[config.mk]
export PLATFORM = asap7
export DESIGN_NAME = wallace_mul_arbiter_flat
export DESIGN_NICKNAME = d
export VERILOG_FILES = /design/src/rtl/wallace_mul_arbiter_if.sv /design/src/rtl/wallace_mul_arbiter.sv /design/src/flat_wrapper.sv
export SDC_FILE = /design/constraint.sdc
export NUM_CORES = 1
export LEC_CHECK = 0
export BUFFER_PORTS_ARGS = -buffer_cell BUFx2_ASAP7_75t_R
export CORE_MARGIN = 2.5
export CORE_UTILIZATION = 56
export CORNER = BC
export DETAILED_ROUTE_END_ITERATION = 8
export PLACE_DENSITY = 0.88
export SETUP_SLACK_MARGIN = 50.0
export SYNTH_ARGS = -nofsm -noshare
export SYNTH_HDL_FRONTEND = slang
export SYNTH_SLANG_ARGS = --single-unit
export TNS_END_PERCENT = 1
[constraint.sdc]
# times in ps, capacitances in fF
create_clock -name clk -period 2070 [get_ports clk]
set_input_delay 207 -clock clk [delete_from_list [all_inputs] [get_ports clk]]
set_output_delay 207 -clock clk [all_outputs]
set_load 5 [all_outputs]
[src/rtl/wallace_mul_arbiter_if.sv]
// Request/result bus of the shared Wallace multiplier arbiter.
// The arbiter uses the slave view; clients and consumer use the master view.
interface wallace_mul_arbiter_if #(
  parameter int NREQ = 4
);
  localparam int IDW = $clog2(NREQ);

  logic [NREQ-1:0]      req_valid;
  logic [16*NREQ-1:0]   req_a;
  logic [16*NREQ-1:0]   req_b;
  logic [NREQ-1:0]      req_ready;
  logic                 res_valid;
  logic                 res_ready;
  logic [IDW-1:0]       res_id;
  logic [31:0]          res_p;
  logic                 busy;
  logic [15:0]          ops_cnt;

  modport master (
    output req_valid, req_a, req_b, res_ready,
    input  req_ready, res_valid, res_id, res_p, busy, ops_cnt
  );

  modport slave (
    input  req_valid, req_a, req_b, res_ready,
    output req_ready, res_valid, res_id, res_p, busy, ops_cnt
  );
endinterface

[src/rtl/wallace_mul_arbiter.sv]
// Round-robin arbiter sharing one combinational 16x16 signed Wallace multiplier.
// Define WALLACE_ARB_PIPE_EN to add a registered operand stage in front of the multiplier.

module wallace_csa32 (
  input  logic [31:0] i_x,
  input  logic [31:0] i_y,
  input  logic [31:0] i_z,
  output logic [31:0] o_s,
  output logic [31:0] o_c
);
  assign o_s = i_x ^ i_y ^ i_z;
  assign o_c = ((i_x & i_y) | (i_x & i_z) | (i_y & i_z)) << 1;
endmodule

module wallace_mul16 (
  input  logic [15:0] i_a,
  input  logic [15:0] i_b,
  output logic [31:0] o_p
);
  logic [31:0] w_a_ext;
  logic [31:0] w_l0 [17];
  logic [31:0] w_l1 [12];
  logic [31:0] w_l2 [8];
  logic [31:0] w_l3 [6];
  logic [31:0] w_l4 [4];
  logic [31:0] w_l5 [3];
  logic [31:0] w_l6 [2];

  assign w_a_ext = {{16{i_a[15]}}, i_a};

  // The multiplier's sign bit weighs -2^15: that row is inverted and its +1 rides in row 16.
  generate
    for (genvar gi = 0; gi < 15; gi++) begin : g_pp
      assign w_l0[gi] = i_b[gi] ? (w_a_ext << gi) : 32'd0;
    end
  endgenerate
  assign w_l0[15] = i_b[15] ? ~(w_a_ext << 15) : 32'd0;
  assign w_l0[16] = {31'd0, i_b[15]};

  generate
    for (genvar gi = 0; gi < 5; gi++) begin : g_lv1
      wallace_csa32 u_csa (.i_x(w_l0[3*gi]), .i_y(w_l0[3*gi+1]), .i_z(w_l0[3*gi+2]),
                           .o_s(w_l1[2*gi]), .o_c(w_l1[2*gi+1]));
    end
    for (genvar gi = 0; gi < 4; gi++) begin : g_lv2
      wallace_csa32 u_csa (.i_x(w_l1[3*gi]), .i_y(w_l1[3*gi+1]), .i_z(w_l1[3*gi+2]),
                           .o_s(w_l2[2*gi]), .o_c(w_l2[2*gi+1]));
    end
    for (genvar gi = 0; gi < 2; gi++) begin : g_lv3
      wallace_csa32 u_csa (.i_x(w_l2[3*gi]), .i_y(w_l2[3*gi+1]), .i_z(w_l2[3*gi+2]),
                           .o_s(w_l3[2*gi]), .o_c(w_l3[2*gi+1]));
    end
    for (genvar gi = 0; gi < 2; gi++) begin : g_lv4
      wallace_csa32 u_csa (.i_x(w_l3[3*gi]), .i_y(w_l3[3*gi+1]), .i_z(w_l3[3*gi+2]),
                           .o_s(w_l4[2*gi]), .o_c(w_l4[2*gi+1]));
    end
  endgenerate

  assign w_l1[10] = w_l0[15];
  assign w_l1[11] = w_l0[16];
  assign w_l3[4]  = w_l2[6];
  assign w_l3[5]  = w_l2[7];

  wallace_csa32 u_csa5 (.i_x(w_l4[0]), .i_y(w_l4[1]), .i_z(w_l4[2]),
                        .o_s(w_l5[0]), .o_c(w_l5[1]));
  assign w_l5[2] = w_l4[3];

  wallace_csa32 u_csa6 (.i_x(w_l5[0]), .i_y(w_l5[1]), .i_z(w_l5[2]),
                        .o_s(w_l6[0]), .o_c(w_l6[1]));

  assign o_p = w_l6[0] + w_l6[1];
endmodule

module wallace_mul_arbiter #(
  parameter int NREQ = 4
) (
  input  logic                 clk,
  input  logic                 rst,
  wallace_mul_arbiter_if.slave bus
);
  localparam int IDW = $clog2(NREQ);

  logic [IDW-1:0] r_ptr;
  logic [IDW-1:0] w_gidx;
  logic [IDW-1:0] w_ptr_next;
  logic           w_gany;
  logic           w_out_free;
  logic           w_entry_free;
  logic           w_take;
  logic [15:0]    w_req_a [NREQ];
  logic [15:0]    w_req_b [NREQ];
  logic [15:0]    w_sel_a;
  logic [15:0]    w_sel_b;
  logic [15:0]    w_mul_a;
  logic [15:0]    w_mul_b;
  logic [31:0]    w_mul_p;

  logic           r_res_valid;
  logic [IDW-1:0] r_res_id;
  logic [31:0]    r_res_p;
  logic [15:0]    r_ops_cnt;

  generate
    for (genvar gi = 0; gi < NREQ; gi++) begin : g_unpack
      assign w_req_a[gi] = bus.req_a[16*gi +: 16];
      assign w_req_b[gi] = bus.req_b[16*gi +: 16];
    end
  endgenerate

  // First valid requester at or after the pointer, wrapping.
  always_comb begin
    int v_idx;
    w_gany = 1'b0;
    w_gidx = '0;
    v_idx  = 0;
    for (int k = 0; k < NREQ; k++) begin
      v_idx = int'(r_ptr) + k;
      if (v_idx >= NREQ) v_idx = v_idx - NREQ;
      if (!w_gany && bus.req_valid[IDW'(v_idx)]) begin
        w_gany = 1'b1;
        w_gidx = IDW'(v_idx);
      end
    end
  end

  always_comb begin
    int v_nxt;
    v_nxt = int'(w_gidx) + 1;
    if (v_nxt >= NREQ) v_nxt = 0;
    w_ptr_next = IDW'(v_nxt);
  end

  assign w_out_free = !r_res_valid || bus.res_ready;
  assign w_take     = !rst && w_gany && w_entry_free;
  assign w_sel_a    = w_req_a[w_gidx];
  assign w_sel_b    = w_req_b[w_gidx];

  always_comb begin
    bus.req_ready = '0;
    if (w_take) bus.req_ready[w_gidx] = 1'b1;
  end

  wallace_mul16 u_mul (.i_a(w_mul_a), .i_b(w_mul_b), .o_p(w_mul_p));

`ifdef WALLACE_ARB_PIPE_EN
  logic           r_s1_valid;
  logic [15:0]    r_s1_a;
  logic [15:0]    r_s1_b;
  logic [IDW-1:0] r_s1_id;
  logic           w_s1_adv;

  assign w_entry_free = !r_s1_valid || w_out_free;
  assign w_s1_adv     = r_s1_valid && w_out_free;
  assign w_mul_a      = r_s1_a;
  assign w_mul_b      = r_s1_b;

  always_ff @(posedge clk) begin
    if (rst) begin
      r_s1_valid  <= 1'b0;
      r_s1_a      <= '0;
      r_s1_b      <= '0;
      r_s1_id     <= '0;
      r_res_valid <= 1'b0;
      r_res_id    <= '0;
      r_res_p     <= '0;
    end else begin
      if (w_take) begin
        r_s1_valid <= 1'b1;
        r_s1_a     <= w_sel_a;
        r_s1_b     <= w_sel_b;
        r_s1_id    <= w_gidx;
      end else if (w_s1_adv) begin
        r_s1_valid <= 1'b0;
      end
      if (w_s1_adv) begin
        r_res_valid <= 1'b1;
        r_res_p     <= w_mul_p;
        r_res_id    <= r_s1_id;
      end else if (bus.res_ready) begin
        r_res_valid <= 1'b0;
      end
    end
  end

  assign bus.busy = r_s1_valid || r_res_valid;
`else
  assign w_entry_free = w_out_free;
  assign w_mul_a      = w_sel_a;
  assign w_mul_b      = w_sel_b;

  // A load always wins over a drain, so the slot refills in the same cycle it empties.
  always_ff @(posedge clk) begin
    if (rst) begin
      r_res_valid <= 1'b0;
      r_res_id    <= '0;
      r_res_p     <= '0;
    end else if (w_take) begin
      r_res_valid <= 1'b1;
      r_res_p     <= w_mul_p;
      r_res_id    <= w_gidx;
    end else if (bus.res_ready) begin
      r_res_valid <= 1'b0;
    end
  end

  assign bus.busy = r_res_valid;
`endif

  always_ff @(posedge clk) begin
    if (rst) begin
      r_ptr     <= '0;
      r_ops_cnt <= '0;
    end else begin
      if (w_take) r_ptr <= w_ptr_next;
      if (r_res_valid && bus.res_ready) r_ops_cnt <= r_ops_cnt + 16'd1;
    end
  end

  assign bus.res_valid = r_res_valid;
  assign bus.res_id    = r_res_id;
  assign bus.res_p     = r_res_p;
  assign bus.ops_cnt   = r_ops_cnt;
endmodule

[src/flat_wrapper.sv]
// flat-port wrapper written by rule: the top's interface ports become plain ports
module wallace_mul_arbiter_flat 
#(
  parameter int NREQ = 4
)
  (clk, rst, bus_req_valid, bus_req_a, bus_req_b, bus_res_ready, bus_req_ready, bus_res_valid, bus_res_id, bus_res_p, bus_busy, bus_ops_cnt);
  wallace_mul_arbiter_if #(.NREQ(NREQ)) bus_i ();
  input  logic clk;
  input  logic rst;
  input wire logic [$bits(bus_i.req_valid)-1:0] bus_req_valid;
  input wire logic [$bits(bus_i.req_a)-1:0] bus_req_a;
  input wire logic [$bits(bus_i.req_b)-1:0] bus_req_b;
  input wire logic [$bits(bus_i.res_ready)-1:0] bus_res_ready;
  output wire logic [$bits(bus_i.req_ready)-1:0] bus_req_ready;
  output wire logic [$bits(bus_i.res_valid)-1:0] bus_res_valid;
  output wire logic [$bits(bus_i.res_id)-1:0] bus_res_id;
  output wire logic [$bits(bus_i.res_p)-1:0] bus_res_p;
  output wire logic [$bits(bus_i.busy)-1:0] bus_busy;
  output wire logic [$bits(bus_i.ops_cnt)-1:0] bus_ops_cnt;
  assign bus_i.req_valid = bus_req_valid;
  assign bus_i.req_a = bus_req_a;
  assign bus_i.req_b = bus_req_b;
  assign bus_i.res_ready = bus_res_ready;
  assign bus_req_ready = bus_i.req_ready;
  assign bus_res_valid = bus_i.res_valid;
  assign bus_res_id = bus_i.res_id;
  assign bus_res_p = bus_i.res_p;
  assign bus_busy = bus_i.busy;
  assign bus_ops_cnt = bus_i.ops_cnt;
  wallace_mul_arbiter #(.NREQ(NREQ)) u_core (.clk(clk), .rst(rst), .bus(bus_i));
endmodule
* After elaboration in Yosys (flattened, before gate mapping)
Cells that the tools add are included.
** Storage, ports and cells
- Bits in registers :: 53
- Input bits :: 135
- Output and inout bits :: 56
** Operators by class
- $add $sub $neg :: 10
- Order comparisons :: 12
- Mux-type cells :: 52
- Bitwise operators :: 107
- Reductions and logical operators :: 14
** Operators by type and width (count)
- $and 31x31->31 :: 43
- $or 31x31->31 :: 30
- $xor 32x32->32 :: 29
- $mux 32 :: 16
- $bmux 16 s2 :: 2
- $mux 16 :: 4
- $and 31x1->31 :: 2
- $add 32x32->32 :: 1
- $not 32->32 :: 1
- $xor 32x1->32 :: 1
- $mux 2 :: 9
- $add 16x1->16 const B :: 1
- $lt 2x4->1 const B :: 4
- $ge 3x3->1 const B :: 5
- $mux 1 :: 15
- $bmux 1 s2 :: 4
- $sub 2x1->2 const B :: 4
- $logic_and 1x1->1 :: 7
- $add 2x1->3 const B :: 2
- $add 2x2->3 const B :: 2
- $logic_not 1->1 :: 5
- $mux 4 :: 1
- $ge 2x3->1 const B :: 1
- $lt 2x3->1 const B :: 1
- other kinds (5) :: 5

* Depth between registers and ports, before layout
Gate-level depths: netlist of the first run.
- Word-level depth :: 39
- Depth in mapped cells :: 35

* Hierarchy
From an unflattened synthesis of the first run, not the netlist that was laid out.
** Unflattened totals
- Cells, all modules :: 2489
- Area, all modules :: 249.916 um^2
** Modules (own cells, without submodules)
- wallace_csa32 :: times used 15, cells an instance 97, area an instance 9.506 um^2
- wallace_mul16 :: times used 1, cells an instance 578, area an instance 57.722 um^2
- wallace_mul_arbiter :: times used 1, cells an instance 456, area an instance 49.601 um^2

* Worst setup path before layout of the first run
No wires, ideal clock.
- Path type :: input -> register
- From :: in bus_req_valid[0]
- To :: reg u_core.r_res_p[31], in the netlist u_core.bus.res_p[31]
- Arrival :: 1004.6 ps
- Required time :: 2054.7 ps
- Path slack :: 1050.1 ps
- Stages on the path :: 33
- Path buffers :: 7
- Cell sequence :: AND2x2 AO21x1 AO221x1 BUFx2 BUFx2 BUFx2 BUFx2 BUFx2 BUFx2 OA21x2 BUFx2 AND2x2 FAx1 FAx1 INVx1 FAx1 XNOR2x2 AOI21x1 OR5x1 OAI21x1 XNOR2x2 FAx1 NOR2x1 AND3x1 AND5x1 AO21x1 AO211x2 AO21x1 AO21x2 AO21x1 AO221x1 AND5x1 OAI21x1
** Between the ends
- Cells in the longest elaborated chain, start to end :: 37
- Elaborated cells between the ends (all ways) :: 158
- Classes of those cells :: 1 x add/sub; 42 x mux; 107 x bitwise; 8 x reduce/logical
** RTL lines
- start, declared :: RTL line flat_wrapper.sv:10 : input wire logic [$bits(bus_i.req_valid)-1:0] bus_req_valid;
- $bmux 1 s2 :: RTL line wallace_mul_arbiter.sv:119 : if (!w_gany && bus.req_valid[IDW'(v_idx)]) begin
- $mux 1 (implied by the code) (2 in series) :: RTL line wallace_mul_arbiter.sv:119
- $mux 1 :: RTL line wallace_mul_arbiter.sv:119
- $logic_not 1->1 :: RTL line wallace_mul_arbiter.sv:119
- $logic_and 1x1->1 :: RTL line wallace_mul_arbiter.sv:119
- $mux 1 :: RTL line wallace_mul_arbiter.sv:119
- $logic_not 1->1 :: RTL line wallace_mul_arbiter.sv:119
- $logic_and 1x1->1 :: RTL line wallace_mul_arbiter.sv:119
- (+16 left out)
- $or 31x31->31 (2 in series) :: RTL line wallace_mul_arbiter.sv:12 : assign o_c = ((i_x & i_y) | (i_x & i_z) | (i_y & i_z)) << 1;
- $and 31x31->31 :: RTL line wallace_mul_arbiter.sv:12
- $or 31x31->31 (2 in series) :: RTL line wallace_mul_arbiter.sv:12
- $and 31x31->31 :: RTL line wallace_mul_arbiter.sv:12
- $or 31x31->31 (2 in series) :: RTL line wallace_mul_arbiter.sv:12
- $and 31x31->31 :: RTL line wallace_mul_arbiter.sv:12
- $or 31x31->31 (2 in series) :: RTL line wallace_mul_arbiter.sv:12
- $add 32x32->32 :: RTL line wallace_mul_arbiter.sv:71 : assign o_p = w_l6[0] + w_l6[1];
- end signal, assigned :: RTL line wallace_mul_arbiter.sv:199 : r_res_p <= w_mul_p;
- end, declared :: RTL line wallace_mul_arbiter.sv:100 : logic [31:0] r_res_p;
Parallel ways exist; a longest one is shown, timed or not. The select of a mux whose other input is x is not followed.
A chain may end at the register's enable or synchronous reset.

* Worst setup path after layout of the first run
Same ends and word-level chain as after synthesis.

==> results.sh, run 1 <==
export IMPL_drive_above_1_share_pct=43.6
export IMPL_grt_pass1_vias=13400
export IMPL_finalCriticalPeriod_ps=1018
export IMPL_maxSlewViolCount=0
export IMPL_ys_ff_latch=53
export IMPL_crit_path_start_kind="input pin"
export IMPL_rows=67
export IMPL_r2r_slack_ps=1171
export IMPL_ys_seq_area_share_pct=8.15
export IMPL_async_flop_share_pct=0
export IMPL_nFillCells=1676
export IMPL_final_common_cell="AND2x2"
export IMPL_rsz0062_at_grt="false"
export IMPL_wl_mm=4.24
export IMPL_ant_nets=0
export IMPL_clk_path_buf_depth=2
export IMPL_gp_congestion=0.612
export IMPL_clk_pin_slew_worst_paths_ps=22
export IMPL_clock_latency_ps=45
export IMPL_status="completed"
export IMPL_fin_tns_setup_ps=0
export IMPL_grt_max_degree=59
export IMPL_fp_dieArea_sq_um=548
export IMPL_synth_comb_area_leader="simple AND/OR/NAND/NOR gates"
export IMPL_cts_inserted_buffers=5
export IMPL_max_cap_violations=0
export IMPL_r2r_start="u_core.r_ptr[1]"
export IMPL_worstHoldPathCells=2
export IMPL_synth_nets=2038
export IMPL_fmax_ghz=0.982
export IMPL_placeableCoreArea_sq_um=332
export IMPL_hpwlAfterDp_mm=3.65
export IMPL_hold_start="u_core.bus.res_p[5]"
export IMPL_slew_headroom_pct=23.9
export IMPL_overflow=0
export IMPL_ff2ff_path_depth=28
export IMPL_timing_final_hold_violations=0
export IMPL_htree_levels=2
export IMPL_cpPeakStageDelay_ps=75
export IMPL_layout_common_cells="AND2x2, INVx1, FAx1"
export IMPL_synth_cell_types=39
export IMPL_synthSimpleGateAreaFrac_pct=29.3
export IMPL_grt_usage_pct=9.21
export IMPL_yosys_warnings=1
export IMPL_r2r_end="u_core.bus.res_p[31]"
export IMPL_cts_resized=0
export IMPL_vias=14100
export IMPL_ios=191
export IMPL_critPathTopFamily="adder cells"
export IMPL_initial_utilization_pct=57.1
export IMPL_synth_compound_area_share_pct=14.2
export IMPL_endpoint_kind="flop"
export IMPL_n_antenna_cell=0
export IMPL_cts_hold_buffers=0
export IMPL_synth_avg_cell_area_sq_um=0.113
export IMPL_fp_dieH_um=23.4
export IMPL_critPathArrivalTime_ps=1061
export IMPL_drc=0
export IMPL_hold_class="flop to flop"
export IMPL_worstPathRequired_ps=2113
export IMPL_nNetsFinal=2145
export IMPL_post_cts_setup_buffers=0
export IMPL_routedWlPerCell_um=2.20
export IMPL_area_growth_pct=6.19
export IMPL_dieWidth_um=23.4
export IMPL_timing_setup_critical_path_class="input pin to flop"
export IMPL_cts_sink_count=53
export IMPL_path_buf_inv=4
export IMPL_hold_end="u_core.bus.res_p[5]"
export IMPL_synthXorXnorAreaFrac_pct=11.5
export IMPL_cp_max_fo=57
export IMPL_root_buffer="BUFx4"
export IMPL_grt_pass1_wl_mm=6.81
export IMPL_synth_ff_type="DFFHQNx1"
export IMPL_finalSetupViolCount=0
export IMPL_vias_per_cell=7.34
export IMPL_syn_inst=1683
export IMPL_portBuffers=190
export IMPL_synth_fa_ha_area_share_pct=26.4
export IMPL_cpMaxStageDelayCell="FAx1"
export IMPL_dr_pass1_iters=4
export IMPL_synth_cell_area_sq_um=190
export IMPL_tightest_slew_ps=244
export IMPL_cts_tree="done"
export IMPL_fin_crit_sh_pct=49.2
export IMPL_skew_ps=4.09
export IMPL_drt_initial_drc_count=555
-- registers in the layout, indices dropped and copies added (netlist names) --
signal,cells
u_core.bus.res_id,2
u_core.bus.busy,1
u_core.bus.ops_cnt,16
u_core.bus.res_p,32
u_core.r_ptr,2
-- cells in the mapped netlist, drive strengths merged, types with 14 or more instances --
| cell type | count | share of area [%] |
|---|---|---|
| OAI21 | 49 | 3.0 |
| FA | 220 | 24 |
| AO21 | 54 | 2.5 |
| OR3 | 99 | 4.6 |
| OA211 | 26 | 1.6 |
| OA21 | 46 | 2.5 |
| NOR2 | 26 | 1.2 |
| BUF | 94 | 3.8 |
| OR2 | 26 | 1.2 |
| INV | 287 | 6.6 |
| AND3 | 53 | 2.4 |
| DFFHQN | 53 | 8.1 |
| NAND2 | 110 | 5.1 |
| MAJ | 40 | 2.8 |
| XOR2 | 35 | 3.0 |
| AOI211 | 14 | 1.3 |
| XNOR2 | 101 | 8.6 |
| AND2 | 288 | 13 |
-- cell type report --
class                   count  area (sq um)  area share (%)
inverters                 287          12.6            6.25
clock buffers               6         0.583           0.290
clock inverters             2         0.175          0.0869
multi-input cells        1249           154            76.7
well taps                 134          3.91            1.94
flip-flops and latches     53          15.5            7.67
repair buffers            194          14.2            7.05
-- worst register-to-register path, delay by kind of cell (launching register included) --
kind / cells / stage delay (ps)
compound gates: 11 / 221
simple gates: 7 / 239
fa+ha+maj: 5 / 262
buf+inv: 3 / 60
xor+xnor: 2 / 65
flops: 1 / 51
-- logic make-up (layout without fill, tap and decap cells) --
family                   after synthesis  after routing
XOR/XNOR                             136            136
adder cells (fa/ha/maj)              260            260
AO/OA/AOI/OAI                        229            229
buffers and inverters                381            489
flip-flops                            53             53
AND/OR/NAND/NOR                      624            624
-- worst max path at each step --
stage,cells after the start,slack (ps),to,start
4_1_cts,29,1075,u_core.bus.res_p[31],bus_req_valid[0]
5_1_grt,29,1042,u_core.bus.res_p[31],bus_req_valid[0]
3_3_place_gp,29,1038,u_core.bus.res_p[31],bus_req_valid[1]
6_report,29,1052,u_core.bus.res_p[31],bus_req_valid[0]
2_1_floorplan,33,1050,u_core.bus.res_p[31],bus_req_valid[0]
3_5_place_dp,29,1020,u_core.bus.res_p[31],bus_req_valid[0]
-- through the flow --
| stage | cell area [sq um] | util, % | std cells | worst slack [ps] | hold slack [ps] |
|---|---|---|---|---|---|
| 2_1_floorplan | 190 | - | 1683 | 1050 | 41.8 |
| 3_3_place_gp | 201 | 60.4 | 1917 | 1038 | 42.7 |
| 3_5_place_dp | 201 | 60.4 | 1917 | 1020 | 42.7 |
| 4_1_cts | 201 | 60.6 | 1925 | 1075 | 43.3 |
| 5_1_grt | 201 | 60.6 | 1925 | 1042 | 44.8 |
| 6_report | 201 | 60.6 | 1925 | 1052 | 43.3 |
-- routing by layer --
| metal | GRT usage [%] | wire, um | share of wire, % | vias to the layer above |
|---|---|---|---|---|
| M1 | - | - | - | 4997 |
| M2 | 21.3 | 1380 | 33 | 7828 |
| M3 | 17.3 | 1940 | 46 | 1191 |
| M4 | 4.63 | 793 | 19 | 104 |
| M5 | 1.67 | 120 | 2.8 | 4 |
| M6 | 0 | 0 | 0 | 2 |
| M7 | 0 | 0 | 0 | - |
Power of run 1 is not shown: default switching activity piles up to over one toggle a cycle in this logic, so the estimate is an artifact.
==> inputs of run 2 (changes only) <==
- ABC_AREA: default -> 1
- clock period: 2070 -> 1050 ps (I/O delays scaled with it)
==> run 2 against run 1 <==
Against the previous run:
- utilization rose by 1.1 points
- routed wire length is 6.2% higher
- register-to-register slack worse by 1100 ps
- first-iteration DRC count down 23%
- non-clock buffer count up 8
- critical path depth increased by 5
- setup slack worse by 970 ps
==> results.sh, run 2 <==
export IMPL_synth_ff_type="DFFHQNx1"
export IMPL_dp_cells=2066
export IMPL_grtUsagem2_pct=21.2
export IMPL_yosys_warnings=1
export IMPL_synth_nets=2163
export IMPL_synth_avg_cell_area_sq_um=0.109
export IMPL_overflow=0
export IMPL_rsz0062_at_grt="false"
export IMPL_routedWlPerCell_um=2.17
export IMPL_design_area_sq_um=212
export IMPL_dr_pass1_iters=4
export IMPL_synth_cell_types=32
export IMPL_fin_cells=2078
export IMPL_ff2ff_path_depth=34
export IMPL_syn_inst=1808
export IMPL_clk_path_buf_depth=2
export IMPL_fmax_ghz=1.03
export IMPL_hpwlAfterDp_mm=3.98
export IMPL_synth_most_common_cell="INVx1"
export IMPL_cts_tree="done"
export IMPL_worstHoldPathCells=1
export IMPL_area_growth_pct=7.36
export IMPL_clk_pin_slew_worst_paths_ps=24
export IMPL_drt_initial_drc_count=426
export IMPL_finalCriticalPeriod_ps=967
export IMPL_nFillCells=1664
export IMPL_hold_start="u_core.bus.res_p[6]"
export IMPL_r2r_start="u_core.r_ptr[0]"
export IMPL_tightest_slew_ps=196
export IMPL_r2r_slack_ps=83
export IMPL_portBuffers=190
export IMPL_hold_end="u_core.bus.res_p[6]"
export IMPL_cts_hold_buffers=0
export IMPL_drive_above_1_share_pct=32.5
export IMPL_async_flop_share_pct=0
export IMPL_nNetsFinal=2296
export IMPL_vias=14600
export IMPL_final_common_cell="INVx1"
export IMPL_ys_ff_latch=53
export IMPL_r2r_end="u_core.bus.res_p[31]"
export IMPL_yosysTopAreaCellShare_pct=22.8
export IMPL_cpPeakStageDelay_ps=88
export IMPL_grtUsagem3_pct=19.7
export IMPL_grt_pass1_vias=14200
export IMPL_grt_pass1_wl_mm=7.24
export IMPL_initial_utilization_pct=57.5
export IMPL_ys_seq_area_share_pct=7.84
export IMPL_fp_dieArea_sq_um=565
export IMPL_max_cap_violations=0
export IMPL_endpoint_kind="flop"
export IMPL_root_buffer="BUFx4"
export IMPL_critPathArrivalTime_ps=1001
export IMPL_gp_congestion=0.607
export IMPL_maxSlewViolCount=0
export IMPL_htree_levels=2
export IMPL_slew_headroom_pct=38.9
export IMPL_ys_top_cells_by_count="INVx1, FAx1, AND2x2, NAND2x1, NOR2x1"
export IMPL_dieWidth_um=23.8
export IMPL_ff_latch_area_sq_um=15.5
export IMPL_grt_use_m4_pct=4.76
export IMPL_largest_reg_flops=32
export IMPL_cpMaxStageDelayCell="FAx1"
export IMPL_ios=191
export IMPL_multi_input_area_sq_um=159
export IMPL_placeableCoreArea_sq_um=343
export IMPL_grt_usage_pct=9.66
export IMPL_fp_dieH_um=23.8
export IMPL_skew_ps=2.92
export IMPL_vias_per_cell=7.04
export IMPL_post_dp_cell_area_sq_um=210
export IMPL_drc=0
export IMPL_wl_mm=4.50
export IMPL_worstPathRequired_ps=1083
export IMPL_fin_tns_setup_ps=0
export IMPL_hold_class="flop to flop"
export IMPL_yosys_area_top_type="FAx1"
export IMPL_timing_final_hold_violations=0
export IMPL_top_usage_layer="M2"
export IMPL_cts_sink_count=53
export IMPL_grt_max_degree=36
export IMPL_clock_latency_ps=46
export IMPL_status="completed"
export IMPL_crit_path_start_kind="flop"
export IMPL_timing_setup_critical_path_class="flop to flop"
export IMPL_cts_inserted_buffers=5
export IMPL_synth_area_leaders="FAx1, AND2x2, INVx1"
export IMPL_n_antenna_cell=0
export IMPL_layout_common_cells="INVx1, FAx1, AND2x2"
export IMPL_finalSetupViolCount=0
export IMPL_ant_nets=0
export IMPL_fin_crit_sh_pct=92.1
export IMPL_rows=68
export IMPL_synth_cell_area_sq_um=197
export IMPL_cp_max_fo=25
-- run 2: critical path, delay by kind of cell (launching register included) --
kind	cells	cell delay [ps]
simple gates	8	139
buf+inv	6	137
compound gates	13	272
xor+xnor	3	106
flops	1	39
fa+ha+maj	4	237
-- run 2: cell type report --
| type | count | area share (%) |
|---|---|---|
| inverters | 388 | 8.09 |
| repair buffers | 202 | 7.04 |
| well taps | 136 | 1.87 |
| flip-flops and latches | 53 | 7.30 |
| clock inverters | 2 | 0.200 |
| multi-input cells | 1291 | 75.1 |
| clock buffers | 6 | 0.448 |
-- run 2: through the flow --
stage | utilization (%) | setup slack, ps | hold WS (ps)
final | 61.7 | 82.5 | 37.7
after global routing | 61.7 | 57.9 | 39.9
after CTS | 61.6 | 74.8 | 37.7
after detailed placement | 61.2 | 7.67 | 37.0
after global placement | 61.2 | 31.6 | 36.3
after floorplan | - | 111 | 35.1
-- run 2: timing repair --
item | in CTS | in global routing
setup endpoints to repair | 8 | 16
pin swaps | 1 | 1
setup buffers | 2 | 2
gates resized for setup | 0 | 2
-- run 2: kinds of logic after synthesis --
logic type / count (synthesis) / synth area share [%]
buf+inv: 464 / 11.6
compound gates: 339 / 19.1
simple gates: 600 / 28.0
xor+xnor: 123 / 10.0
flops: 53 / 7.84
fa+ha+maj: 229 / 23.4
-- run 2: worst max path at each step --
| stage | from | to | slack (ps) | depth (start not counted) |
|---|---|---|---|---|
| 2_1_floorplan | bus_req_valid[2] | u_core.bus.res_p[23] | 111 | 38 |
| 3_3_place_gp | bus_req_valid[0] | u_core.bus.res_p[23] | 32 | 34 |
| 3_5_place_dp | bus_req_valid[2] | u_core.bus.res_p[23] | 8 | 34 |
| 4_1_cts | u_core.r_ptr[0] | u_core.bus.res_p[20] | 75 | 31 |
| 5_1_grt | u_core.r_ptr[0] | u_core.bus.res_p[28] | 58 | 35 |
| 6_report | u_core.r_ptr[0] | u_core.bus.res_p[31] | 83 | 34 |
-- run 2: per-layer routing --
metal  wire length [um]  up-vias
M3                 2210     1209
M5                   98        0
M7                    0        -
M2                 1360     8029
M4                  835      111
M6                    0        0
M1                    -     5281
Power of run 2 is left out for the same reason.
